[src/rtl/pulse_burst_sequencer_if.sv]
// Descriptor handshake between the config side and the sequencer.
// Master offers a descriptor on cfg_valid; slave takes it when cfg_ready is high.
interface pulse_burst_sequencer_if #(
    parameter int CNT_W   = 16,
    parameter int BURST_W = 8
);
    logic               cfg_valid;
    logic               cfg_ready;
    logic [CNT_W-1:0]   cfg_period;
    logic [CNT_W-1:0]   cfg_width;
    logic [BURST_W-1:0] cfg_count;

    modport master (
        output cfg_valid, cfg_period, cfg_width, cfg_count,
        input  cfg_ready
    );

    modport slave (
        input  cfg_valid, cfg_period, cfg_width, cfg_count,
        output cfg_ready
    );
endinterface

[src/rtl/pulse_burst_sequencer.sv]
// Pulse burst sequencer: emits count pulses of a period/width pair; first pulse 1 cycle after accept.
// Backpressure: cfg_ready is low outside IDLE and while abort is high; nothing is consumed then.
module pulse_burst_sequencer #(
    parameter int CNT_W   = 16,
    parameter int BURST_W = 8
) (
    input  logic                  clk,
    input  logic                  reset_n,
    pulse_burst_sequencer_if.slave cfg,
    input  logic                  abort,
    output logic                  pulse,
    output logic                  busy,
    output logic                  done,
    output logic                  aborted,
    output logic                  cfg_err,
    output logic [BURST_W-1:0]    pulses_done
);

    typedef enum logic [1:0] {IDLE, RUN, DONE} state_t;

    typedef struct packed {
        logic [CNT_W-1:0]   period;
        logic [CNT_W-1:0]   width;
        logic [BURST_W-1:0] count;
    } desc_t;

    state_t             state;
    desc_t              desc;
    logic [CNT_W-1:0]   phase;
    logic [CNT_W-1:0]   phase_inc;
    logic [BURST_W-1:0] pd_inc;
    logic               ready;
    logic               take;
    logic               bad_desc;
    logic               period_end;
    logic               last_period;

    assign ready         = (state == IDLE) && !abort;
    assign cfg.cfg_ready = ready;
    assign take          = cfg.cfg_valid && ready;
    assign bad_desc      = (cfg.cfg_period == '0) || (cfg.cfg_width > cfg.cfg_period);
    assign busy          = (state != IDLE);

    assign phase_inc   = phase + CNT_W'(1);
    assign pd_inc      = pulses_done + BURST_W'(1);
    assign period_end  = (phase == desc.period - CNT_W'(1));
    // count==0 means continuous: only abort ends the burst, pulses_done just wraps
    assign last_period = (desc.count != '0) && (pd_inc == desc.count);

    always_ff @(posedge clk or negedge reset_n) begin
        if (!reset_n) begin
            state       <= IDLE;
            desc        <= '0;
            phase       <= '0;
            pulse       <= 1'b0;
            done        <= 1'b0;
            aborted     <= 1'b0;
            cfg_err     <= 1'b0;
            pulses_done <= '0;
        end else begin
            done    <= 1'b0;
            cfg_err <= 1'b0;
            case (state)
                IDLE: begin
                    if (take) begin
                        if (bad_desc) begin
                            cfg_err <= 1'b1;
                        end else begin
                            desc        <= {cfg.cfg_period, cfg.cfg_width, cfg.cfg_count};
                            state       <= RUN;
                            phase       <= '0;
                            pulses_done <= '0;
                            aborted     <= 1'b0;
                            pulse       <= (cfg.cfg_width != '0);
                        end
                    end
                end
                RUN: begin
                    if (abort) begin
                        pulse   <= 1'b0;
                        aborted <= 1'b1;
                        done    <= 1'b1;
                        state   <= DONE;
                    end else if (period_end) begin
                        phase       <= '0;
                        pulses_done <= pd_inc;
                        if (last_period) begin
                            pulse <= 1'b0;
                            done  <= 1'b1;
                            state <= DONE;
                        end else begin
                            pulse <= (desc.width != '0);
                        end
                    end else begin
                        phase <= phase_inc;
                        pulse <= (phase_inc < desc.width);
                    end
                end
                DONE: begin
                    state <= IDLE;
                end
                default: begin
                    state <= IDLE;
                end
            endcase
        end
    end

endmodule
[src/flat_wrapper.sv]
// flat-port wrapper written by rule: the top's interface ports become plain ports
module pulse_burst_sequencer_flat 
#(
    parameter int CNT_W   = 16,
    parameter int BURST_W = 8
)
  (clk, reset_n, abort, pulse, busy, done, aborted, cfg_err, pulses_done, cfg_cfg_valid, cfg_cfg_period, cfg_cfg_width, cfg_cfg_count, cfg_cfg_ready);
  pulse_burst_sequencer_if #(.CNT_W(CNT_W), .BURST_W(BURST_W)) cfg_i ();
  input  logic clk;
  input  logic reset_n;
  input  logic abort;
  output logic pulse;
  output logic busy;
  output logic done;
  output logic aborted;
  output logic cfg_err;
  output logic [BURST_W-1:0] pulses_done;
  input wire logic [$bits(cfg_i.cfg_valid)-1:0] cfg_cfg_valid;
  input wire logic [$bits(cfg_i.cfg_period)-1:0] cfg_cfg_period;
  input wire logic [$bits(cfg_i.cfg_width)-1:0] cfg_cfg_width;
  input wire logic [$bits(cfg_i.cfg_count)-1:0] cfg_cfg_count;
  output wire logic [$bits(cfg_i.cfg_ready)-1:0] cfg_cfg_ready;
  assign cfg_i.cfg_valid = cfg_cfg_valid;
  assign cfg_i.cfg_period = cfg_cfg_period;
  assign cfg_i.cfg_width = cfg_cfg_width;
  assign cfg_i.cfg_count = cfg_cfg_count;
  assign cfg_cfg_ready = cfg_i.cfg_ready;
  pulse_burst_sequencer #(.CNT_W(CNT_W), .BURST_W(BURST_W)) u_core (.clk(clk), .reset_n(reset_n), .cfg(cfg_i), .abort(abort), .pulse(pulse), .busy(busy), .done(done), .aborted(aborted), .cfg_err(cfg_err), .pulses_done(pulses_done));
endmodule
[config.mk]
export PLATFORM = asap7
export DESIGN_NAME = pulse_burst_sequencer_flat
export DESIGN_NICKNAME = d
export VERILOG_FILES = /design/src/rtl/pulse_burst_sequencer_if.sv /design/src/rtl/pulse_burst_sequencer.sv /design/src/flat_wrapper.sv
export SDC_FILE = /design/constraint.sdc
export NUM_CORES = 1
export LEC_CHECK = 0
export BUFFER_PORTS_ARGS = -buffer_cell BUFx2_ASAP7_75t_R
export CORE_MARGIN = 3
export CORE_UTILIZATION = 40
export CORNER = BC
export DETAILED_ROUTE_END_ITERATION = 8
export SKIP_LAST_GASP = 1
export SLEW_MARGIN = 15
export SYNTH_ARGS = -nofsm -noshare
export SYNTH_HDL_FRONTEND = slang
export SYNTH_SLANG_ARGS = --single-unit
[constraint.sdc]
# times in ps, capacitances in fF
create_clock -name clk -period 432 [get_ports clk]
set_input_delay 86.4 -clock clk [delete_from_list [all_inputs] [get_ports clk]]
set_output_delay 86.4 -clock clk [all_outputs]
set_load 1 [all_outputs]
==> run metrics, run 1 <==
IO Pins 58; critical path's top delay family simple AND/OR/NAND/NOR gates; level count of the clock H-tree 3; Hold Crit Class reg -> reg; Main synth FF type DFFASRHQNx1; clock share of power 14.3%; largest net degree at the start of global routing 52; drt wl/cell 2.360 µm; Clock Latency Late Sink 50 ps; Inserted Diodes 0; First-pass DRT Iterations 4; grt total ovfl 0; GRT busiest layer M2; Std-Cell Core Area 207.9 µm²; M2 Use GR 12.72%; Worst EP arrival 401 ps; FP Rows 53; hold_ws 47.86 ps; gr usage total 5.591%; CTS tree built; Fill cells 1097; Seq cells post-synth 70; CP max FO 19; top-area cell type share of the netlist area 31.16%; M2 wire length 795 µm; CP max stage delay 60 ps; Most common cell on crit path OR5x1; Inst Count DP 849; Setup CP Type reg -> reg; DR WL M4 249 µm; LEAKAGE 50.99 nW; Required @ worst endpoint 478 ps; vias in the first global route 5742; area delta synth->final 10.70%; DRC violations left 0; most frequent cells in the layout INVx1, DFFASRHQNx1, TIEHIx1; r2r setup slk 77 ps; Max-Cap Viols 0; measured slew at the worst slew-check pin 194.7 ps; share of cells above drive strength 1 34.52%; Cell variety after synth 41; commonest non-fill, non-tap cell in the layout INVx1; Post-DP HPWL 1609 µm; RSZ-0062 raised after global routing false; via-per-instance ratio 7.526; fraction of registers with async set/reset 100.0%; CTS max path bufs 2; post-route cell area 94.26 µm²; area leader, netlist DFFASRHQNx1; Root Driver BUFx4; Relative slew margins 39.15%; DRT Wirelength 2041 µm; status finished, final reports clean; clock skew 3.909 ps; Worst VDD drop 2.864 mV; CTS Hold Bufs 0; Cell Int Power 0.6957 mW; Gate power share 46.5%; CP Capture Type flip-flop; die height 20.59 µm; Startpoint Class flip-flop; DR vias 6510; M4 usage 2.774%; die span in x 20.59 µm; PD cells 12330 mW/mm²; syn_area_per_cell 0.1308 µm²; sequential power share 39.2%; postcts setup bufs 0; Final TNS setup 0 ps; switching power 0.4667 mW; Initial Utilization 40.96%; crit-path cells AND4x1 -> XNOR2x2 -> OR5x1 -> OR4x1 -> OR5x1 -> AND3x1 -> AND5x1 -> AO21x1; NumNets Final 798; Post-Syn Instances 651; Post-CTS Resized 0; Final Instance Count excl. Fillers 865; GR Util M3 10.72%; Synth Cell Area 85.15 µm²; dpl ws 68.34 ps; Reg area 26.54 µm²; CTS Buf Count 9; clock sink count 70; IO buf count 57; slowest cell on the critical path DFFASRHQNx1; drt initial violations 216; Final Hold Vio Count 0; Final Max Slew Viols 0; Synth warnings 1; Max Fclk 2818 MHz; ranking of synthesized cells by area DFFASRHQNx1, XNOR2x2, OA21x2; Buf/Inv on CP 0; M3 Wirelength 965 µm; clock slew at reported path FFs 20 ps; period utilization 82.15%; routability-driven placement congestion ratio 0.5717; Die Footprint 423.9 µm²; Seq/Total Area, Yosys 31.16%; first-pass GRT wire length 3089 µm; Sw Ratio 40.15%; area of the multi-input gates 51.83 µm²; Routed Antenna Nets 0; setup violators final 0; setup slack after layout 77.12 ps; crit path time final 354.9 ps; Placed Area 92.69 µm²
-- power groups by stage --
| stage | Combinational, mW | Sequential, mW | Clock (mW) |
|---|---|---|---|
| after CTS | 0.541 | 0.454 | 0.169 |
| after global routing | 0.564 | 0.463 | 0.176 |
| after floorplan | 0.524 | 0.403 | 0 |
| after global placement | 0.534 | 0.458 | 0 |
| after detailed placement | 0.540 | 0.460 | 0 |
| final | 0.541 | 0.455 | 0.166 |
-- layer usage --
layer	part of all wire (%)	vias up
M7	0	-
M6	0	0
M5	1.5	0
M4	12	45
M3	47	389
M2	39	3626
M1	-	2450
-- registers in the layout (all words and copies together) (netlist names) --
register / flops
u_core.pulses_done: 8
u_core.aborted: 1
u_core.done: 1
u_core.state: 2
u_core.phase: 16
u_core.cfg_err: 1
u_core.desc: 40
u_core.pulse: 1
-- final timing paths --
path / startpoint / to / cells past startpoint
worst max-delay path: u_core.desc[25] / u_core.phase[3] / 8
worst min-delay path: u_core.pulses_done[7] / u_core.pulses_done[7] / 1
worst max register to register: u_core.desc[25] / u_core.phase[3] / 8
worst min register to register: u_core.pulses_done[7] / u_core.pulses_done[7] / 1
max in group asynchronous: reset_n / u_core.desc[17] / 2
min in group asynchronous: reset_n / u_core.pulses_done[6] / 1
-- kinds of logic after synthesis --
logic type               count (synthesis)  share of synthesized area (%)
AND/OR/NAND/NOR                        223                          25.21
adder cells (fa/ha/maj)                  2                         0.3082
flip-flops                              70                          31.16
AO/OA/AOI/OAI                          183                          25.00
buffers and inverters                  117                          7.911
XOR/XNOR                                55                          10.36
other                                    1                        0.05137
-- per-stage QoR --
step | utilization (%) | power [mW]
after floorplan | - | 0.9272
after global placement | 44.59 | 0.9915
after detailed placement | 44.59 | 0.9993
after CTS | 45.35 | 1.164
after global routing | 45.35 | 1.203
final | 45.35 | 1.162
-- cell type report --
class                           count  share of cell area [%]
Multi-Input combinational cell    463                   54.99
Tap cell                          106                   3.279
Sequential cell                    70                   28.15
Tie cell                           70                   3.248
Inverter                           77                   3.573
Timing Repair Buffer               63                   5.089
Clock inverter                      5                  0.4331
Clock buffer                       11                   1.237
-- synthesized netlist by cell type (all sizes together), types with 5 or more instances --
master and instances:
AO21 42, OAI21 12, AO221 16, OR2 11
NOR3 6, XOR2 11, OR5 13, AND3 26
AO22 13, AOI22 5, XNOR2 44, DFFASRHQN 70
NOR2 22, AND4 20, AO32 5, AND5 9
OR4 17, OAI22 5, INV 77, NAND2 47
OA211 16, OA21 53, BUF 40, AND2 29
OR3 21
Power figures use the tool's default switching activity.
==> run 2, diff against run 1 <==
Clock period 432 ps to 300 ps, I/O delays scaled along.
==> run 2 against run 1 <==
Against the previous run:
- clock power rose by 59%
- global-route usage rose by 0.29 points
- largest power group unchanged
- utilization rose by 3.5 points
- via count rose by 4.6%
- critical path type unchanged
==> run metrics, run 2 (synthesized netlist as in run 1, its figures left out) <==
status finished, final reports clean; First-pass DRT Iterations 4; first-pass GRT wire length 3262 µm; Startpoint Class flip-flop; largest net degree at the start of global routing 29; Final Max Slew Viols 0; DRT Wirelength 2165 µm; top flop regs u_core.desc x40, u_core.phase x16, u_core.pulses_done x8; Relative slew margins 66.93%; dpl ws -15.13 ps; crit path time final 297.7 ps; clock slew at reported path FFs 21 ps; via-per-instance ratio 7.301; die height 20.59 µm; grt total ovfl 0; Hold Crit Class in -> reg; FP Rows 53; Max-Cap Viols 0; Largest register FFs 40; Root Driver BUFx4; commonest non-fill, non-tap cell in the layout INVx1; LEAKAGE 59.50 nW; setup violators final 0; DR vias 6812; CTS tree built; routability-driven placement congestion ratio 0.5744; measured slew at the worst slew-check pin 105.8 ps; area delta synth->final 19.35%; Setup crit start u_core.phase[2]; level count of the clock H-tree 3; Finished Core Util 48.89%; Biggest register u_core.desc; Required @ worst endpoint 346 ps; hold_ws 22.45 ps; end of the critical path u_core.phase[6]; critical path's top delay family simple AND/OR/NAND/NOR gates; clock sink count 70; gr usage total 5.882%; share of cells above drive strength 1 40.51%; clock skew 3.621 ps; crit-path cells BUFx3 -> XOR2x2 -> AND2x2 -> OR5x1 -> OR4x1 -> OR5x1 -> AND3x2 -> BUFx6f -> AO221x1 -> AND2x2; CP max stage delay 53 ps; Final Instance Count excl. Fillers 933; period utilization 99.24%; Max Fclk 3359 MHz; Worst VDD drop 4.306 mV; Inserted Diodes 0; Std-Cell Core Area 207.9 µm²; Setup CP Type reg -> reg; Routed Antenna Nets 0; most frequent cells in the layout INVx1, DFFASRHQNx1, TIEHIx1; Reg2Reg Depth 10; RSZ-0062 raised after global routing true; Clock Latency Late Sink 50 ps; Worst EP arrival 343 ps; CTS max path bufs 2; IO Pins 58; Post-DP HPWL 1761 µm; slowest cell on the critical path DFFASRHQNx1; Initial Utilization 40.96%; CP max FO 10; r2r setup slk 2 ps; DRC violations left 0; Final Hold Vio Count 0; vias in the first global route 6188; Die Footprint 423.9 µm²; setup slack after layout 2.291 ps; IO buf count 57; NumNets Final 866; HP Start cfg_cfg_count[7]; drt initial violations 190; Reg-to-Reg End u_core.phase[6]; RR Startpoint u_core.phase[2]; die span in x 20.59 µm; PD cells 17650 mW/mm²; Buf/Inv on CP 2; Critical Path Stages 10; CP Capture Type flip-flop; CTS Buf Count 9; drt wl/cell 2.320 µm; Inst Count DP 912
run 2: worst min-delay path by stage:
| stage | endpoint | depth (start not counted) |
|---|---|---|
| 6_report | u_core.desc[7] | 2 |
| 3_5_place_dp | u_core.phase[2] | 1 |
| 5_1_grt | u_core.desc[7] | 2 |
| 2_1_floorplan | u_core.aborted | 0 |
| 3_3_place_gp | u_core.phase[2] | 1 |
| 4_1_cts | u_core.desc[7] | 2 |
run 2: routing by layer:
metal / global-route usage (%) / wire length, µm / part of all wire [%]
M7: 0 / 0 / 0
M6: 0 / 0 / 0
M5: 1.100 / 32 / 1.5
M4: 2.612 / 249 / 12
M3: 11.64 / 1049 / 48
M2: 13.17 / 834 / 39
run 2: power by group:
group	leakage (nW)	switching [mW]	total [mW]	internal (mW)
Clock	1.39	0.154	0.264	0.110
Combinational	50.1	0.406	0.923	0.516
Sequential	7.97	0.153	0.607	0.454
run 2: final cells by class:
class | count | area (µm²)
Fill cell | 1107 | 106.2
Multi-Input combinational cell | 463 | 52.12
Sequential cell | 70 | 26.54
Timing Repair Buffer | 131 | 11.27
Inverter | 77 | 3.368
Tap cell | 106 | 3.091
Tie cell | 70 | 3.062
Clock buffer | 10 | 1.152
Clock inverter | 6 | 1.021
run 2: per-stage QoR:
step / power (mW) / cell area (µm²) / setup TNS [ps]
global placement: 1.507 / 98.84 / -407.7
global route: 1.850 / 101.6 / -1.500
CTS: 1.785 / 101.1 / 0
floorplan: 1.339 / 88.43 / -4.978
finish: 1.794 / 101.6 / 0
detailed placement: 1.522 / 98.84 / -572.0
run 2: timing repair:
item	4_1_cts	5_1_grt
pin swaps	0	6
setup endpoints to repair	10	15
setup buffers	0	4
gates resized for setup	3	3
cloned	0	1
hold buffers	0	0
==> run 3, diff against run 2 <==
Settings changed: ABC_AREA from default to 1.
==> run 3 against run 2 <==
Against the previous run:
- area after synthesis down 0.38%
- clock skew increased by 0.31 ps
- critical path depth is 3 higher
- non-clock buffer count down 40
- synthesized cell count increased by 3.5%
- routed wire length is 5.9% lower
- highest routed layer unchanged
- clock power is essentially flat
- hold slack got worse by 0.072 ps
- first-iteration DRC count down 25%
- count of clock-buffer cells in the layout increased by 1
- design area is 2.7% lower
==> run metrics, run 3 <==
status finished, final reports clean; NumNets Final 870; end of the critical path u_core.phase[9]; Reg-to-Reg End u_core.phase[9]; Most common cell on crit path NOR2x2; syn_area_per_cell 0.1259 µm²; Root Driver BUFx4; CTS Buf Count 9; die height 20.56 µm; die span in x 20.56 µm; Synth warnings 1; first-pass GRT wire length 3124 µm; PD cells 20610 mW/mm²; DRT Wirelength 2037 µm; crit-path cells NAND2x2 -> NOR3x2 -> BUFx3 -> XOR2x2 -> XOR2x2 -> NAND2x1 -> NOR2x2 -> NAND3x2 -> NOR2x2 -> NOR2x2 -> NOR2x2 -> BUFx12f -> AOI211x1; top-count cell post-synth INVx1; IO buf count 57; measured slew at the worst slew-check pin 110.6 ps; Die Footprint 422.8 µm²; Startpoint Class flip-flop; crit path time final 289.1 ps; CTS max path bufs 2; CTS Hold Bufs 0; RSZ-0062 raised after global routing true; top-area cell type share of the netlist area 31.28%; Placed Area 96.46 µm²; most frequent cells in the layout INVx1, NAND2x1, NOR2x1; commonest non-fill, non-tap cell in the layout INVx1; clock slew at reported path FFs 19 ps; most frequent cells after synthesis INVx1, NAND2x1, NOR2x1; gr usage total 5.772%; Final Hold Vio Count 0; Post-Syn Instances 674; Finished Core Util 47.57%; r2r setup slk 11 ps; area delta synth->final 16.57%; Synth Cell Area 84.83 µm²; share of cells above drive strength 1 25.39%; Cell variety after synth 36; clock skew 3.935 ps; Max-Cap Viols 0; slowest cell on the critical path DFFASRHQNx1; post-route cell area 98.88 µm²; Final Max Slew Viols 0; Post-DP HPWL 1684 µm; Inserted Diodes 0; Clock Latency Late Sink 49 ps; First-pass DRT Iterations 2; Final Instance Count excl. Fillers 937; FP Rows 53; IO Pins 58; Std-Cell Core Area 207.9 µm²; Biggest register u_core.desc; Initial Utilization 40.81%; CP max FO 15; vias in the first global route 5728; setup slack after layout 10.93 ps; CP max stage delay 51 ps; hold path cells 2; clock sink count 70; routability-driven placement congestion ratio 0.5886; CP Capture Type flip-flop; Worst VDD drop 5.146 mV; Worst EP arrival 322 ps; CTS tree built; area leader, netlist DFFASRHQNx1; DRC violations left 0; grt total ovfl 0; ranking of synthesized cells by area DFFASRHQNx1, NAND2x1, NOR2x1; drt wl/cell 2.174 µm; Seq cells post-synth 70; Fill cells 1108; Hold Crit Class in -> reg; top flop regs u_core.desc x40, u_core.phase x16, u_core.pulses_done x8; Relative slew margins 65.45%; dpl ws -0.4807 ps; drt initial violations 142; RR Startpoint u_core.desc[25]; Seq/Total Area, Yosys 31.28%; largest net degree at the start of global routing 71; via-per-instance ratio 6.647; DR vias 6228; level count of the clock H-tree 3; Routed Antenna Nets 0; setup violators final 0; Setup CP Type reg -> reg; period utilization 96.36%; Main synth FF type DFFASRHQNx1; Setup crit start u_core.desc[25]; Required @ worst endpoint 333 ps; LEAKAGE 51.59 nW; fraction of registers with async set/reset 100.0%; Final TNS setup 0 ps; Reg2Reg Depth 13; Max Fclk 3459 MHz; Largest register FFs 40; Inst Count DP 916
## run 3: layer usage
layer  track usage (%)  part of all wire, %  vias up  wire [µm]
M3               11.28                   48      272        968
M6                   0                    0        0          0
M4               1.934                  8.8       36        180
M2               12.65                   39     3525        792
M5               2.200                  4.7        0         96
M7                   0                    0        -          0
M1                   -                    -     2395          -
## run 3: how the worst min path moves through the flow
stage | startpoint | to
after detailed placement | u_core.pulse | u_core.pulse
after floorplan | reset_n | u_core.aborted
final | cfg_cfg_count[5] | u_core.desc[5]
after global placement | u_core.pulse | u_core.pulse
after global routing | cfg_cfg_count[3] | u_core.desc[3]
after CTS | cfg_cfg_count[2] | u_core.desc[2]
## run 3: power breakdown
| group | leakage (nW) | switching [mW] | internal (mW) |
|---|---|---|---|
| registers | 7.90 | 0.146 | 0.460 |
| clock network | 1.44 | 0.145 | 0.121 |
| logic | 42.3 | 0.629 | 0.537 |
| total | 51.6 | 0.920 | 1.12 |
## run 3: timing repair
action,in CTS,in global routing
gates resized for setup,0,2
endpoints found under the setup margin,0,10
setup buffers,0,5
hold endpoints to repair,0,0
## run 3: metrics by stage
stage	hold slack (ps)	power (mW)
2_1_floorplan	43.10	1.597
3_3_place_gp	46.00	1.755
3_5_place_dp	47.19	1.766
4_1_cts	20.28	2.030
5_1_grt	19.06	2.115
6_report	22.38	2.038
## run 3: area by class of cell
cell class / count / area, µm² / area share, %
Multi-Input combinational cell: 473 / 51.89 / 52.48
Tie cell: 70 / 3.062 / 3.096
Tap cell: 106 / 3.091 / 3.126
Inverter: 111 / 4.899 / 4.954
Sequential cell: 70 / 26.54 / 26.84
Timing Repair Buffer: 91 / 7.596 / 7.682
Clock inverter: 5 / 0.4811 / 0.4866
Clock buffer: 11 / 1.327 / 1.342
## run 3: critical path, delay by kind of cell (launching register included)
kind	cells	cell delay (ps)
AND/OR/NAND/NOR	8	121
flip-flops	1	51
XOR/XNOR	2	44
buffers and inverters	2	40
AO/OA/AOI/OAI	1	13
## run 3: kinds of logic after synthesis
| group | after synthesis | share of synthesized area [%] |
|---|---|---|
| xor+xnor | 40 | 7.563 |
| buf+inv | 130 | 7.631 |
| fa+ha+maj | 5 | 0.7735 |
| other cells | 1 | 0.05156 |
| compound gates | 158 | 20.90 |
| flops | 70 | 31.28 |
| simple gates | 270 | 31.80 |
